--- config.mk ---
export PLATFORM = asap7
export DESIGN_NAME = llpm_select_rr_flat
export DESIGN_NICKNAME = d
export VERILOG_FILES = /design/src/rtl/llpm_select_rr_if.sv /design/src/rtl/llpm_select_rr.sv /design/src/flat_wrapper.sv
export SDC_FILE = /design/constraint.sdc
export NUM_CORES = 1
export LEC_CHECK = 0
export BUFFER_PORTS_ARGS = -buffer_cell BUFx4_ASAP7_75t_R
export CAP_MARGIN = 0
export CORE_ASPECT_RATIO = 1.5
export CORE_UTILIZATION = 48
export CORNER = BC
export CTS_BUF_LIST = BUFx2_ASAP7_75t_R BUFx4_ASAP7_75t_R BUFx8_ASAP7_75t_R
export DETAILED_ROUTE_END_ITERATION = 8
export HOLD_SLACK_MARGIN = 3.0
export PLACE_DENSITY = 0.85
export SYNTH_ARGS = -nofsm -noshare
export SYNTH_HDL_FRONTEND = slang
export SYNTH_SLANG_ARGS = --single-unit
--- constraint.sdc ---
# times in ps, capacitances in fF
create_clock -name clk -period 210 [get_ports clk]
set_clock_uncertainty 10 [all_clocks]
set_input_delay 21 -clock clk [delete_from_list [all_inputs] [get_ports clk]]
set_output_delay 21 -clock clk [all_outputs]
set_load 1 [all_outputs]
--- src/rtl/llpm_select_rr_if.sv ---
`default_nettype none
// +--------------------------------------------------------------------------+
// | llpm_select_rr_if : valid/bp bundle for the N:1 round-robin select.      |
// | x_last/a_last exist only when LLPM_SELECT_RR_LOCK_EN is defined.         |
// | Revision: 1.0                                                            |
// +--------------------------------------------------------------------------+
interface llpm_select_rr_if #(
  parameter int WIDTH            = 8,
  parameter int NUM_INPUTS       = 4,
  parameter int CLOG2_NUM_INPUTS = 2
);
  logic [NUM_INPUTS*WIDTH-1:0] x;
  logic [NUM_INPUTS-1:0]       x_valid;
  logic [NUM_INPUTS-1:0]       x_bp;
  logic [WIDTH-1:0]            a;
  logic                        a_valid;
  logic                        a_bp;
  logic [CLOG2_NUM_INPUTS-1:0] a_sel;
`ifdef LLPM_SELECT_RR_LOCK_EN
  logic [NUM_INPUTS-1:0]       x_last;
  logic                        a_last;

  modport master (output x, x_valid, x_last, a_bp,
                  input  x_bp, a, a_valid, a_sel, a_last);
  modport slave  (input  x, x_valid, x_last, a_bp,
                  output x_bp, a, a_valid, a_sel, a_last);
`else
  modport master (output x, x_valid, a_bp,
                  input  x_bp, a, a_valid, a_sel);
  modport slave  (input  x, x_valid, a_bp,
                  output x_bp, a, a_valid, a_sel);
`endif
endinterface
`default_nettype wire

--- src/rtl/llpm_select_rr.sv ---
`default_nettype none
// +--------------------------------------------------------------------------+
// | llpm_select_rr : fair N:1 round-robin select, one-entry registered slot. |
// | Packet locking enabled by defining LLPM_SELECT_RR_LOCK_EN.               |
// | Revision: 1.0                                                            |
// +--------------------------------------------------------------------------+
module llpm_select_rr #(
  parameter int WIDTH            = 8,
  parameter int NUM_INPUTS       = 4,
  parameter int CLOG2_NUM_INPUTS = 2
) (
  input  wire logic       clk,
  input  wire logic       reset,
  llpm_select_rr_if.slave bus
);

  logic [WIDTH-1:0]            r_a;
  logic                        r_a_valid;
  logic [CLOG2_NUM_INPUTS-1:0] r_a_sel;
  logic [CLOG2_NUM_INPUTS-1:0] r_last_grant;

  logic [NUM_INPUTS-1:0]       w_req;
  logic [NUM_INPUTS-1:0]       w_rot;
  logic [NUM_INPUTS-1:0]       w_x_bp;
  logic                        w_load;
  logic                        w_has_valid;
  logic [CLOG2_NUM_INPUTS-1:0] w_grant;
  logic [WIDTH-1:0]            w_sel_data;

`ifdef LLPM_SELECT_RR_LOCK_EN
  logic                        r_a_last;
  logic                        r_locked;
  logic [CLOG2_NUM_INPUTS-1:0] r_lock_ch;
  logic                        w_sel_last;
`endif

  assign w_load = ~r_a_valid | ~bus.a_bp;

  always_comb begin : p_req
    w_req = bus.x_valid;
`ifdef LLPM_SELECT_RR_LOCK_EN
    // A locked message masks every other requester, even while its own valid is low.
    if (r_locked) begin
      w_req            = '0;
      w_req[r_lock_ch] = bus.x_valid[r_lock_ch];
    end
`endif
  end

  // Rotate so bit 0 is the channel after last_grant; the first set bit wins.
  always_comb begin : p_arb
    int idx;
    w_rot       = NUM_INPUTS'({w_req, w_req} >> (int'(r_last_grant) + 1));
    w_has_valid = 1'b0;
    w_grant     = '0;
    idx         = 0;
    for (int j = 0; j < NUM_INPUTS; j++) begin
      if (!w_has_valid && w_rot[j]) begin
        w_has_valid = 1'b1;
        idx         = int'(r_last_grant) + 1 + j;
        if (idx >= NUM_INPUTS) begin
          idx = idx - NUM_INPUTS;
        end
        w_grant = CLOG2_NUM_INPUTS'(idx);
      end
    end
  end

  always_comb begin : p_mux
    w_sel_data = '0;
    w_x_bp     = '1;
`ifdef LLPM_SELECT_RR_LOCK_EN
    w_sel_last = 1'b0;
`endif
    for (int i = 0; i < NUM_INPUTS; i++) begin
      if (w_grant == CLOG2_NUM_INPUTS'(i)) begin
        w_sel_data = bus.x[i*WIDTH +: WIDTH];
`ifdef LLPM_SELECT_RR_LOCK_EN
        w_sel_last = bus.x_last[i];
`endif
        w_x_bp[i]  = ~(w_load & w_has_valid & ~reset);
      end
    end
  end

  always_ff @(posedge clk) begin : p_slot
    if (reset) begin
      r_a          <= '0;
      r_a_valid    <= 1'b0;
      r_a_sel      <= '0;
      r_last_grant <= CLOG2_NUM_INPUTS'(NUM_INPUTS - 1);
`ifdef LLPM_SELECT_RR_LOCK_EN
      r_a_last     <= 1'b0;
      r_locked     <= 1'b0;
      r_lock_ch    <= '0;
`endif
    end else if (w_load) begin
      if (w_has_valid) begin
        r_a          <= w_sel_data;
        r_a_sel      <= w_grant;
        r_a_valid    <= 1'b1;
        r_last_grant <= w_grant;
`ifdef LLPM_SELECT_RR_LOCK_EN
        r_a_last     <= w_sel_last;
        r_locked     <= ~w_sel_last;
        r_lock_ch    <= w_grant;
`endif
      end else begin
        r_a_valid <= 1'b0;
      end
    end
  end

  assign bus.x_bp    = w_x_bp;
  assign bus.a       = r_a;
  assign bus.a_valid = r_a_valid;
  assign bus.a_sel   = r_a_sel;
`ifdef LLPM_SELECT_RR_LOCK_EN
  assign bus.a_last  = r_a_last;
`endif

endmodule
`default_nettype wire

--- src/flat_wrapper.sv ---
// flat-port wrapper written by rule: the top's interface ports become plain ports
module llpm_select_rr_flat 
#(
  parameter int WIDTH            = 8,
  parameter int NUM_INPUTS       = 4,
  parameter int CLOG2_NUM_INPUTS = 2
)
  (clk, reset, bus_x, bus_x_valid, bus_a_bp, bus_x_bp, bus_a, bus_a_valid, bus_a_sel);
  llpm_select_rr_if #(.WIDTH(WIDTH), .NUM_INPUTS(NUM_INPUTS), .CLOG2_NUM_INPUTS(CLOG2_NUM_INPUTS)) bus_i ();
  input  wire logic clk;
  input  wire logic reset;
  input wire logic [$bits(bus_i.x)-1:0] bus_x;
  input wire logic [$bits(bus_i.x_valid)-1:0] bus_x_valid;
  input wire logic [$bits(bus_i.a_bp)-1:0] bus_a_bp;
  output wire logic [$bits(bus_i.x_bp)-1:0] bus_x_bp;
  output wire logic [$bits(bus_i.a)-1:0] bus_a;
  output wire logic [$bits(bus_i.a_valid)-1:0] bus_a_valid;
  output wire logic [$bits(bus_i.a_sel)-1:0] bus_a_sel;
  assign bus_i.x = bus_x;
  assign bus_i.x_valid = bus_x_valid;
  assign bus_i.a_bp = bus_a_bp;
  assign bus_x_bp = bus_i.x_bp;
  assign bus_a = bus_i.a;
  assign bus_a_valid = bus_i.a_valid;
  assign bus_a_sel = bus_i.a_sel;
  llpm_select_rr #(.WIDTH(WIDTH), .NUM_INPUTS(NUM_INPUTS), .CLOG2_NUM_INPUTS(CLOG2_NUM_INPUTS)) u_core (.clk(clk), .reset(reset), .bus(bus_i));
endmodule
==> metrics.md, run 1 <==
| Metric | Value |
|---|---|
| Status | `finished, violations left` |
| Failing checks | `negative setup slack` |
| TritonCTS clock tree | `built` |
| Design Area, Final | `21.2 sq um` |
| Via count | `1359` |
| Reg clk slew, reported paths | `18 ps` |
| Max incr delay on CP | `around 48 ps` |
| Later-pin clock latency in the skew report | `31 ps` |
| YS warnings | `1` |
| Port Buf Inserts | `53` |
| GR Util All Layers | `0.0759` |
| Starting Density | `0.492` |
| Crit path max fanout | `5` |
| Yosys top cell area share | `0.275` |
| Die H | `8.56 microns` |
| Number of remaining DRC errors | `0` |
| Yosys reg bits | `13` |
| RSZ-0062 raised after global routing | `true` |
| Worst Setup Path Type | `flip-flop to output port` |
| CP startpoint kind | `flip-flop` |
| CTS Buffer Depth | `2` |
| Worst-Margin Slew | `51.9 ps` |
| Largest delay share family, worst path | `flip-flops` |
| Vias per cell | `roughly 6.1` |
| Core area | `28.0 sq um` |
| Worst path slowest cell | `DFFHQNx1` |
| Dpl hpwl | `between 200 and 300 microns` |
| Min-Delay Path Class | `input pin to flip-flop` |
| CTS sink count | `13` |
| Placed Cells | `212` |
| M3 WL | `around 170 microns` |
| Vias in the first global route | `~1400` |
| Nets | `216` |
| # setup viols final | `2` |
| I/O pin cnt | `54` |
| Final GP Congestion | `0.513` |
| Synth area leaders | `DFFHQNx1, OA211x2, AO221x1` |
| Root Driver | `BUFx2` |
| Share of cells above drive strength 1 | `0.636` |
| Buf+Inv Stages, Crit Path | `1` |
| Final Max Slew Viols | `0` |
| Final Hold Vio Count | `0` |
| Tot Pwr | `0.000340 W` |
| Top FF cell, synth | `DFFHQNx1` |
| Worst endpoint required time | `179 ps` |
| First-pass GRT wire length | `560 microns` |
| Final Core Density | `0.756` |
| Share of async-settable or async-resettable flops after synthesis | `0` |
| Cell Area, Placed | `19.9 sq um` |
| Total Routed Length | `339 microns` |
| Final cell count without fillers | `around 220` |
| M4 routed WL | `between 30 and 40 microns` |
| Wirelength per Cell | `1.51 microns` |
| Area Growth Syn to Fin | `53.5%` |
| Rel. slew slack | `0.838` |
| Avg Cell Area, Syn | `0.119 sq um` |
| Die ar. | `54.6 sq um` |
| Post-route ant nets | `0` |
| M2 Routed Length | `111 microns` |
| Distinct cells, synth | `20` |
| Syn nets | `155` |
| Crit path DAT | `183 ps` |
| Synth cell count leaders | `OA211x2, INVx1, DFFHQNx1, AO21x1, OA21x2` |
| Syn Inst Count | `116` |
| Post-Syn Area | `13.8 sq um` |
| MaxCap Viol Count | `0` |
| Final worst-path cycle share | `1.02` |
| H-tree lvl count | `1` |
| Cts bufs inserted | `3` |
| Maximum clock rate | `4.66 GHz` |
| Min cycle time layout | `214 ps` |
| Post-synth top area cell | `DFFHQNx1` |
| TritonRoute pass-1 iters | `4` |
| Ant. Diodes | `0` |
| Most common cell in the synthesized netlist | `OA211x2` |
| Pwr/cell area | `16000 mW/mm^2` |
| DRT iter0 DRCs | `28` |
| Row Count | `24` |
| Uppermost layer routed | `M5` |
| GRT Residual Overflow | `0` |
| Post-place setup slack | `14.9 ps` |
| Crit-path cells | `AO21x1 -> OA222x2 -> OR2x6 -> OR3x1 -> BUFx4f` |
| Lkg Pwr | `roughly 13 nW` |
| Largest net degree at the start of global routing | `17` |
| Max VDD drop | `0.00509 V` |
| Die Span X | `6.37 microns` |
| Final WS setup | `-4.38 ps` |
| CP endpoint kind | `output port` |
| Sequential fraction of the synthesis area | `0.275` |
## flip-flops by register name, indices dropped and copies added, names as in the netlist
name,count
u_core.bus.a_valid,1
u_core.r_last_grant,2
u_core.bus.a,8
u_core.bus.a_sel,2
## area by class of cell
type | instances | area, sq um
inverters | 17 | 0.744
well taps | 48 | 1.40
flip-flops and latches | 13 | 3.79
repair buffers | 65 | 6.50
multi-input cells | 77 | 8.43
clock buffers | 4 | 0.292
fillers | 152 | 6.84
## tightest hold or removal path: stages
cell    delay [ps]
BUFx4           17
BUFx2           15
NOR2x1           8
## layer usage
| metal | up-vias | track usage |
|---|---|---|
| M2 | 683 | 0.146 |
| M7 | - | 0 |
| M4 | 33 | 0.0289 |
| M6 | 0 | 0 |
| M3 | 102 | 0.149 |
| M5 | 0 | 0.0464 |
| M1 | 541 | - |
## placed cells by master (no fill, tap or decap)
cell type and instances:
BUFx3 11, OA211x2 19, OA21x2 11, NOR2x1 3
AO21x1 11, DFFHQNx1 13, INVx1 17, OA222x2 1
OAI21x1 2, OR3x1 5, OR2x6 2, AO221x1 8
AOI221x1 1, BUFx2 5, NAND2x2 1, OR4x1 1
BUFx4f 4, NAND2x1 3, AND2x2 9, BUFx4 49
## metrics by stage
stage / hold WS, ps / TNS [ps]
after detailed placement: 28.3 / 0
after CTS: 6.51 / -3.65
after floorplan: 7.32 / 0
after global placement: 28.1 / 0
final: 8.01 / -5.24
after global routing: 7.91 / -16.8
## timing repair
| action | 4_1_cts | 5_1_grt |
|---|---|---|
| gates resized for setup | 5 | 2 |
| gates cloned | 0 | 0 |
| endpoints found under the setup margin | 4 | 4 |
| pin swaps | 9 | 5 |
| hold buffers | 1 | 0 |
| endpoints found under the hold margin | 2 | 0 |
| setup buffers | 6 | 2 |
## cell families (layout without fill, tap and decap cells)
family                 count (synthesis)  after routing  share of synthesized area
AOI/OAI and AO/OA                     53             53                      0.441
and+or+nand+nor                       24             24                      0.153
buffers and inverters                 26             86                      0.130
DFF                                   13             13                      0.275
## where the power goes
part           leakage [nW]  switching, W  internal (W)   total, W
combinational          11.1     0.0000633      0.000106   0.000169
sequential             2.02    0.00000577      0.000110   0.000116
clock                 0.174     0.0000292     0.0000253  0.0000545
total                  13.3     0.0000983      0.000241   0.000340
## path summary, 6_finish.rpt
path / startpoint / to / slack [ps] / cells past startpoint
worst max-delay path: u_core.r_last_grant[1] / bus_x_bp[0] / -4 / 5
worst min-delay path: reset / u_core.bus.a_sel[1] / 8 / 3
worst max register to register: u_core.r_last_grant[1] / u_core.bus.a[4] / 5 / 7
worst min register to register: u_core.bus.a_sel[1] / u_core.bus.a_sel[1] / 40 / 2
Note: power is estimated with default switching activity, not from simulation.
==> run 2: changes to the inputs <==
==> constraint.sdc (replaced) <==
# times in ps, capacitances in fF
create_clock -name clk -period 210 [get_ports clk]
set_clock_uncertainty 10 [all_clocks]
set_input_delay 21 -clock clk [delete_from_list [all_inputs] [get_ports clk]]
set_output_delay 21 -clock clk [all_outputs]
set_load 0.5 [all_outputs]
==> run 2 against run 1 <==
Net effect:
- the flow still finishes with violations (negative setup slack)
- wire length stayed put
- global-route usage is 0.26 points higher
- non-clock buffer count is 1 higher
- worst setup slack better by 0.76 ps
- largest power group unchanged
==> metrics.md, run 2 (synthesis gave the netlist of run 1 again) <==
| Metric | Value |
|---|---|
| Die H | `around 8.6 microns` |
| Reg2Reg Depth | `7` |
| Max incr delay on CP | `49 ps` |
| Design Area, Final | `21.1 sq um` |
| Largest net degree at the start of global routing | `17` |
| Post-place setup slack | `14.0 ps` |
| Placed Cells | `~210` |
| TritonCTS clock tree | `built` |
| Final GP Congestion | `about 0.51` |
| Vias per cell | `5.90` |
| Share of cells above drive strength 1 | `0.638` |
| Rel. slew slack | `0.834` |
| Row Count | `24` |
| Worst hold stages | `3` |
| Max FFs per register | `8` |
| Crit path DAT | `183 ps` |
| Reg clk slew, reported paths | `18 ps` |
| Root Driver | `BUFx2` |
| Die ar. | `54.6 sq um` |
| Wirelength per Cell | `~1.5 microns` |
| Failing checks | `negative setup slack` |
| DRT iter0 DRCs | `32` |
| CP startpoint kind | `flip-flop` |
| Worst Setup Path Type | `flip-flop to output port` |
| Final Core Density | `0.755` |
| Cell Area, Placed | `19.9 sq um` |
| Final Hold Vio Count | `0` |
| Crit-path cells | `AO21x1 -> OA222x2 -> OR2x6 -> OR3x1 -> BUFx4f` |
| CTS sink count | `13` |
| Worst-Margin Slew | `53.0 ps` |
| Min-Delay Path Class | `input pin to flip-flop` |
| RSZ-0062 raised after global routing | `true` |
| Total Routed Length | `339 microns` |
| Cts bufs inserted | `3` |
| Die Span X | `6.37 microns` |
| Core area | `28.0 sq um` |
| Pwr/cell area | `15900 mW/mm^2` |
| Final cell count without fillers | `around 230` |
| Status | `finished, violations left` |
| Final worst-path cycle share | `1.02` |
| Maximum clock rate | `4.68 GHz` |
| Final WS setup | `-3.62 ps` |
| Worst endpoint required time | `between 150 and 200 ps` |
| GRT Residual Overflow | `0` |
| # setup viols final | `3` |
| H-tree lvl count | `1` |
| CP endpoint kind | `output port` |
| Commonest non-fill, non-tap cell in the layout | `BUFx4` |
| GR Util All Layers | `0.0785` |
| Min cycle time layout | `~210 ps` |
| Nets | `217` |
| Tot Pwr | `0.000336 W` |
| Port Buf Inserts | `53` |
| CTS Buffer Depth | `2` |
| Area Growth Syn to Fin | `53.4%` |
| Via count | `1328` |
| Max VDD drop | `approximately 0.0048 V` |
| MaxCap Viol Count | `0` |
| I/O pin cnt | `54` |
| Vias in the first global route | `1373` |
| Most frequent cells in the layout | `BUFx4, OA211x2, INVx1, DFFHQNx1, BUFx3` |
| Later-pin clock latency in the skew report | `31 ps` |
| Final Max Slew Viols | `0` |
| First-pass GRT wire length | `about 570 microns` |
| Ant. Diodes | `0` |
| Number of remaining DRC errors | `0` |
| Lkg Pwr | `between 10 and 15 nW` |
| Post-route ant nets | `0` |
| Dpl hpwl | `279 microns` |
| Crit path max fanout | `5` |
| Starting Density | `0.492` |
| TritonRoute pass-1 iters | `4` |
| Worst path slowest cell | `DFFHQNx1` |
[run 2: cell types whose count changed in the layout (fill, tap and decap cells not counted)]
cell and change:
BUFx3 +1, BUFx4 +1, BUFx4f -1, OR2x2 +1, OR2x6 -1
[run 2: worst paths after layout]
path,start,end,slack [ps]
worst min-delay path,reset,u_core.bus.a_sel[1],7
worst max register to register,u_core.r_last_grant[1],u_core.bus.a[4],9
worst max-delay path,u_core.r_last_grant[1],bus_x_bp[1],-4
worst min register to register,u_core.bus.a_sel[1],u_core.bus.a_sel[1],39
[run 2: area by class of cell]
class | instances | area (sq um)
tap | 48 | 1.40
inverter | 17 | 0.744
timing repair buffer | 66 | 6.58
fill | 164 | 6.85
sequential | 13 | 3.79
clock buffer | 4 | 0.292
multi-input combinational | 77 | 8.34
[run 2: critical path: cells and delay by family (launching register included)]
family	cells	cell delay, ps
AO/OA/AOI/OAI	2	46
buffers and inverters	1	13
flip-flops	1	49
AND/OR/NAND/NOR	2	42
[run 2: metrics by stage]
step           hold slack (ps)  TNS [ps]
3_3_place_gp              28.1         0
2_1_floorplan             7.32         0
6_report                  7.44     -6.70
3_5_place_dp              28.4         0
4_1_cts                   6.19     -4.82
5_1_grt                   6.42     -17.6
[run 2: what timing repair did]
item / in CTS / in global routing
hold endpoints to repair: 2 / 0
setup buffers: 7 / 2
setup endpoints to repair: 4 / 4
hold buffers: 1 / 0
gates resized for setup: 5 / 0
pin swaps: 8 / 4
[run 2: power by group]
group / total, W / switching [W] / internal (W)
clock: 0.0000551 / 0.0000297 / 0.0000253
sequential: 0.000116 / 0.00000571 / 0.000110
combinational: 0.000165 / 0.0000609 / 0.000104
[run 2: per-layer routing]
metal,vias to the layer above,track usage,wire (microns)
M7,-,0,0
M6,0,0,0
M5,2,0.0539,29
M4,33,0.0251,33
M3,95,0.155,169
M2,655,0.149,107
M1,543,-,-
==> run 3: changes to the inputs <==
--- a/config.mk
+++ b/config.mk
@@ -12,7 +12,7 @@
 export CORNER = BC
 export CTS_BUF_LIST = BUFx2_ASAP7_75t_R BUFx4_ASAP7_75t_R BUFx8_ASAP7_75t_R
 export DETAILED_ROUTE_END_ITERATION = 8
-export HOLD_SLACK_MARGIN = 3.0
+export HOLD_SLACK_MARGIN = 15.0
 export PLACE_DENSITY = 0.85
 export SYNTH_ARGS = -nofsm -noshare
 export SYNTH_HDL_FRONTEND = slang
==> run 3 against run 2 <==
Net effect:
- the flow still finishes with violations (negative setup slack)
- largest cell class unchanged
- flip-flop and latch count is the same
- count of clock-buffer cells in the layout did not move
- critical path depth did not move
- die area stayed put
- sequential power barely moved
- combinational power grew 2%
- cell area grew 1.4%
==> metrics.md, run 3 (synthesis gave the netlist of run 1 again) <==
| Metric | Value |
|---|---|
| I/O pin cnt | `54` |
| R2r startpoint | `u_core.r_last_grant[1]` |
| Lkg Pwr | `13.4 nW` |
| FF+latch area | `3.79 sq um` |
| Final Core Density | `0.766` |
| Max FFs per register | `8` |
| Design Area, Final | `~21 sq um` |
| Reg clk slew, reported paths | `around 19 ps` |
| TritonRoute pass-1 iters | `4` |
| Worst Setup Path Type | `flip-flop to output port` |
| Cell Area, Placed | `approximately 20 sq um` |
| DRT iter0 DRCs | `33` |
| Max VDD drop | `0.00482 V` |
| Min cycle time layout | `between 200 and 250 ps` |
| Worst endpoint required time | `179 ps` |
| Share of cells above drive strength 1 | `0.646` |
| Ant. Diodes | `0` |
| Failing checks | `negative setup slack` |
| Reg-to-Reg End | `u_core.bus.a[4]` |
| CP endpoint kind | `output port` |
| TritonCTS clock tree | `built` |
| Port Buf Inserts | `53` |
| HP Start | `bus_x[9]` |
| First-pass GRT wire length | `roughly 580 microns` |
| Total Routed Length | `353 microns` |
| Via count | `1357` |
| CTS sink count | `13` |
| Die ar. | `about 55 sq um` |
| Vias in the first global route | `between 1000 and 1500` |
| # setup viols final | `2` |
| End of the critical path | `bus_x_bp[0]` |
| Area of the multi-input gates | `8.34 sq um` |
| Reg2Reg Setup Slack | `approximately 11 ps` |
| Later-pin clock latency in the skew report | `32 ps` |
| Dpl hpwl | `279 microns` |
| Most frequent cells in the layout | `BUFx4, OA211x2, INVx1, BUFx3, DFFHQNx1` |
| Commonest non-fill, non-tap cell in the layout | `BUFx4` |
| Crit path max fanout | `5` |
| Final Hold Vio Count | `0` |
| Core area | `between 20 and 30 sq um` |
| Root Driver | `BUFx2` |
| Number of remaining DRC errors | `0` |
| Crit path DAT | `183 ps` |
| Largest net degree at the start of global routing | `17` |
| Row Count | `24` |
| GRT Residual Overflow | `0` |
| RSZ-0062 raised after global routing | `true` |
| Cts bufs inserted | `3` |
| Final GP Congestion | `0.513` |
| Worst-Margin Slew | `51.7 ps` |
| M4 routed WL | `approximately 35 microns` |
| CTS Buffer Depth | `2` |
| Uppermost layer routed | `M5` |
| Final WS setup | `-3.73 ps` |
| Nets | `221` |
| MaxCap Viol Count | `0` |
| M3 WL | `177 microns` |
| Fillers | `~160` |
| Worst hold stages | `3` |
| Pwr/cell area | `15900 mW/mm^2` |
| Crit path launch | `u_core.r_last_grant[1]` |
| Area Growth Syn to Fin | `55.7%` |
| Wirelength per Cell | `approximately 1.5 microns` |
| Die H | `8.56 microns` |
| Die Span X | `between 6 and 7 microns` |
| Reg2Reg Depth | `7` |
| Maximum clock rate | `4.68 GHz` |
| M2 Routed Length | `111 microns` |
| CP startpoint kind | `flip-flop` |
| GR Util All Layers | `0.0799` |
| Rel. slew slack | `0.838` |
| Vias per cell | `just under 6` |
| Post-route ant nets | `0` |
| Min-Delay Path Class | `input pin to flip-flop` |
| H-tree lvl count | `1` |
| Starting Density | `0.492` |
| Final Max Slew Viols | `0` |
| Final worst-path cycle share | `1.02` |
| Status | `finished, violations left` |
==> run 3: area by class of cell <==
type                    count  area share
clock buffers               4      0.0136
well taps                  48      0.0653
inverters                  17      0.0347
flip-flops and latches     13       0.177
multi-input cells          77       0.389
repair buffers             70       0.321
==> run 3: what timing repair did <==
item                                   in CTS  in global routing
setup buffers                               7                  3
pin swaps                                   8                  5
setup endpoints to repair                   4                  4
gates resized for setup                     5                  0
hold buffers                                4                  0
endpoints found under the hold margin       3                  0
gates cloned                                0                  0
==> run 3: worst max-delay path, cell delays in order, from the launching register on <==
cell,delay (ps)
DFFHQNx1,48
AO21x1,20
OA222x2,26
OR2x6,21
OR3x1,22
BUFx4f,14
==> run 3: worst min-delay path by stage <==
| stage | end | slack, ps |
|---|---|---|
| floorplan | u_core.bus.a_sel[1] | 7 |
| global placement | u_core.bus.a_sel[1] | 28 |
| detailed placement | u_core.bus.a_sel[1] | 28 |
| CTS | u_core.bus.a[1] | 17 |
| global route | u_core.bus.a[1] | 16 |
| finish | u_core.bus.a[1] | 17 |
==> run 3: through the flow <==
stage	hold WS (ps)	power, W	setup slack, ps	std cells	setup TNS (ps)
floorplan	7.32	0.000218	20.5	116	0
global placement	28.1	0.000268	18.9	212	0
detailed placement	28.4	0.000271	14.0	212	0
CTS	16.9	0.000338	-2.42	227	-4.82
global route	15.5	0.000351	-6.63	229	-15.5
finish	16.6	0.000341	-3.73	229	-6.52
==> run 3: routing by layer <==
metal | vias up | track usage
M6 | 0 | 0
M5 | 0 | 0.0554
M4 | 32 | 0.0281
M3 | 110 | 0.157
M1 | 551 | -
M2 | 664 | 0.149
M7 | - | 0
==> run 3: report_power, final <==
group / internal [W] / total, W / switching [W]
Clock: 0.0000253 / 0.0000555 / 0.0000302
Combinational: 0.000107 / 0.000169 / 0.0000621
Sequential: 0.000110 / 0.000116 / 0.00000569
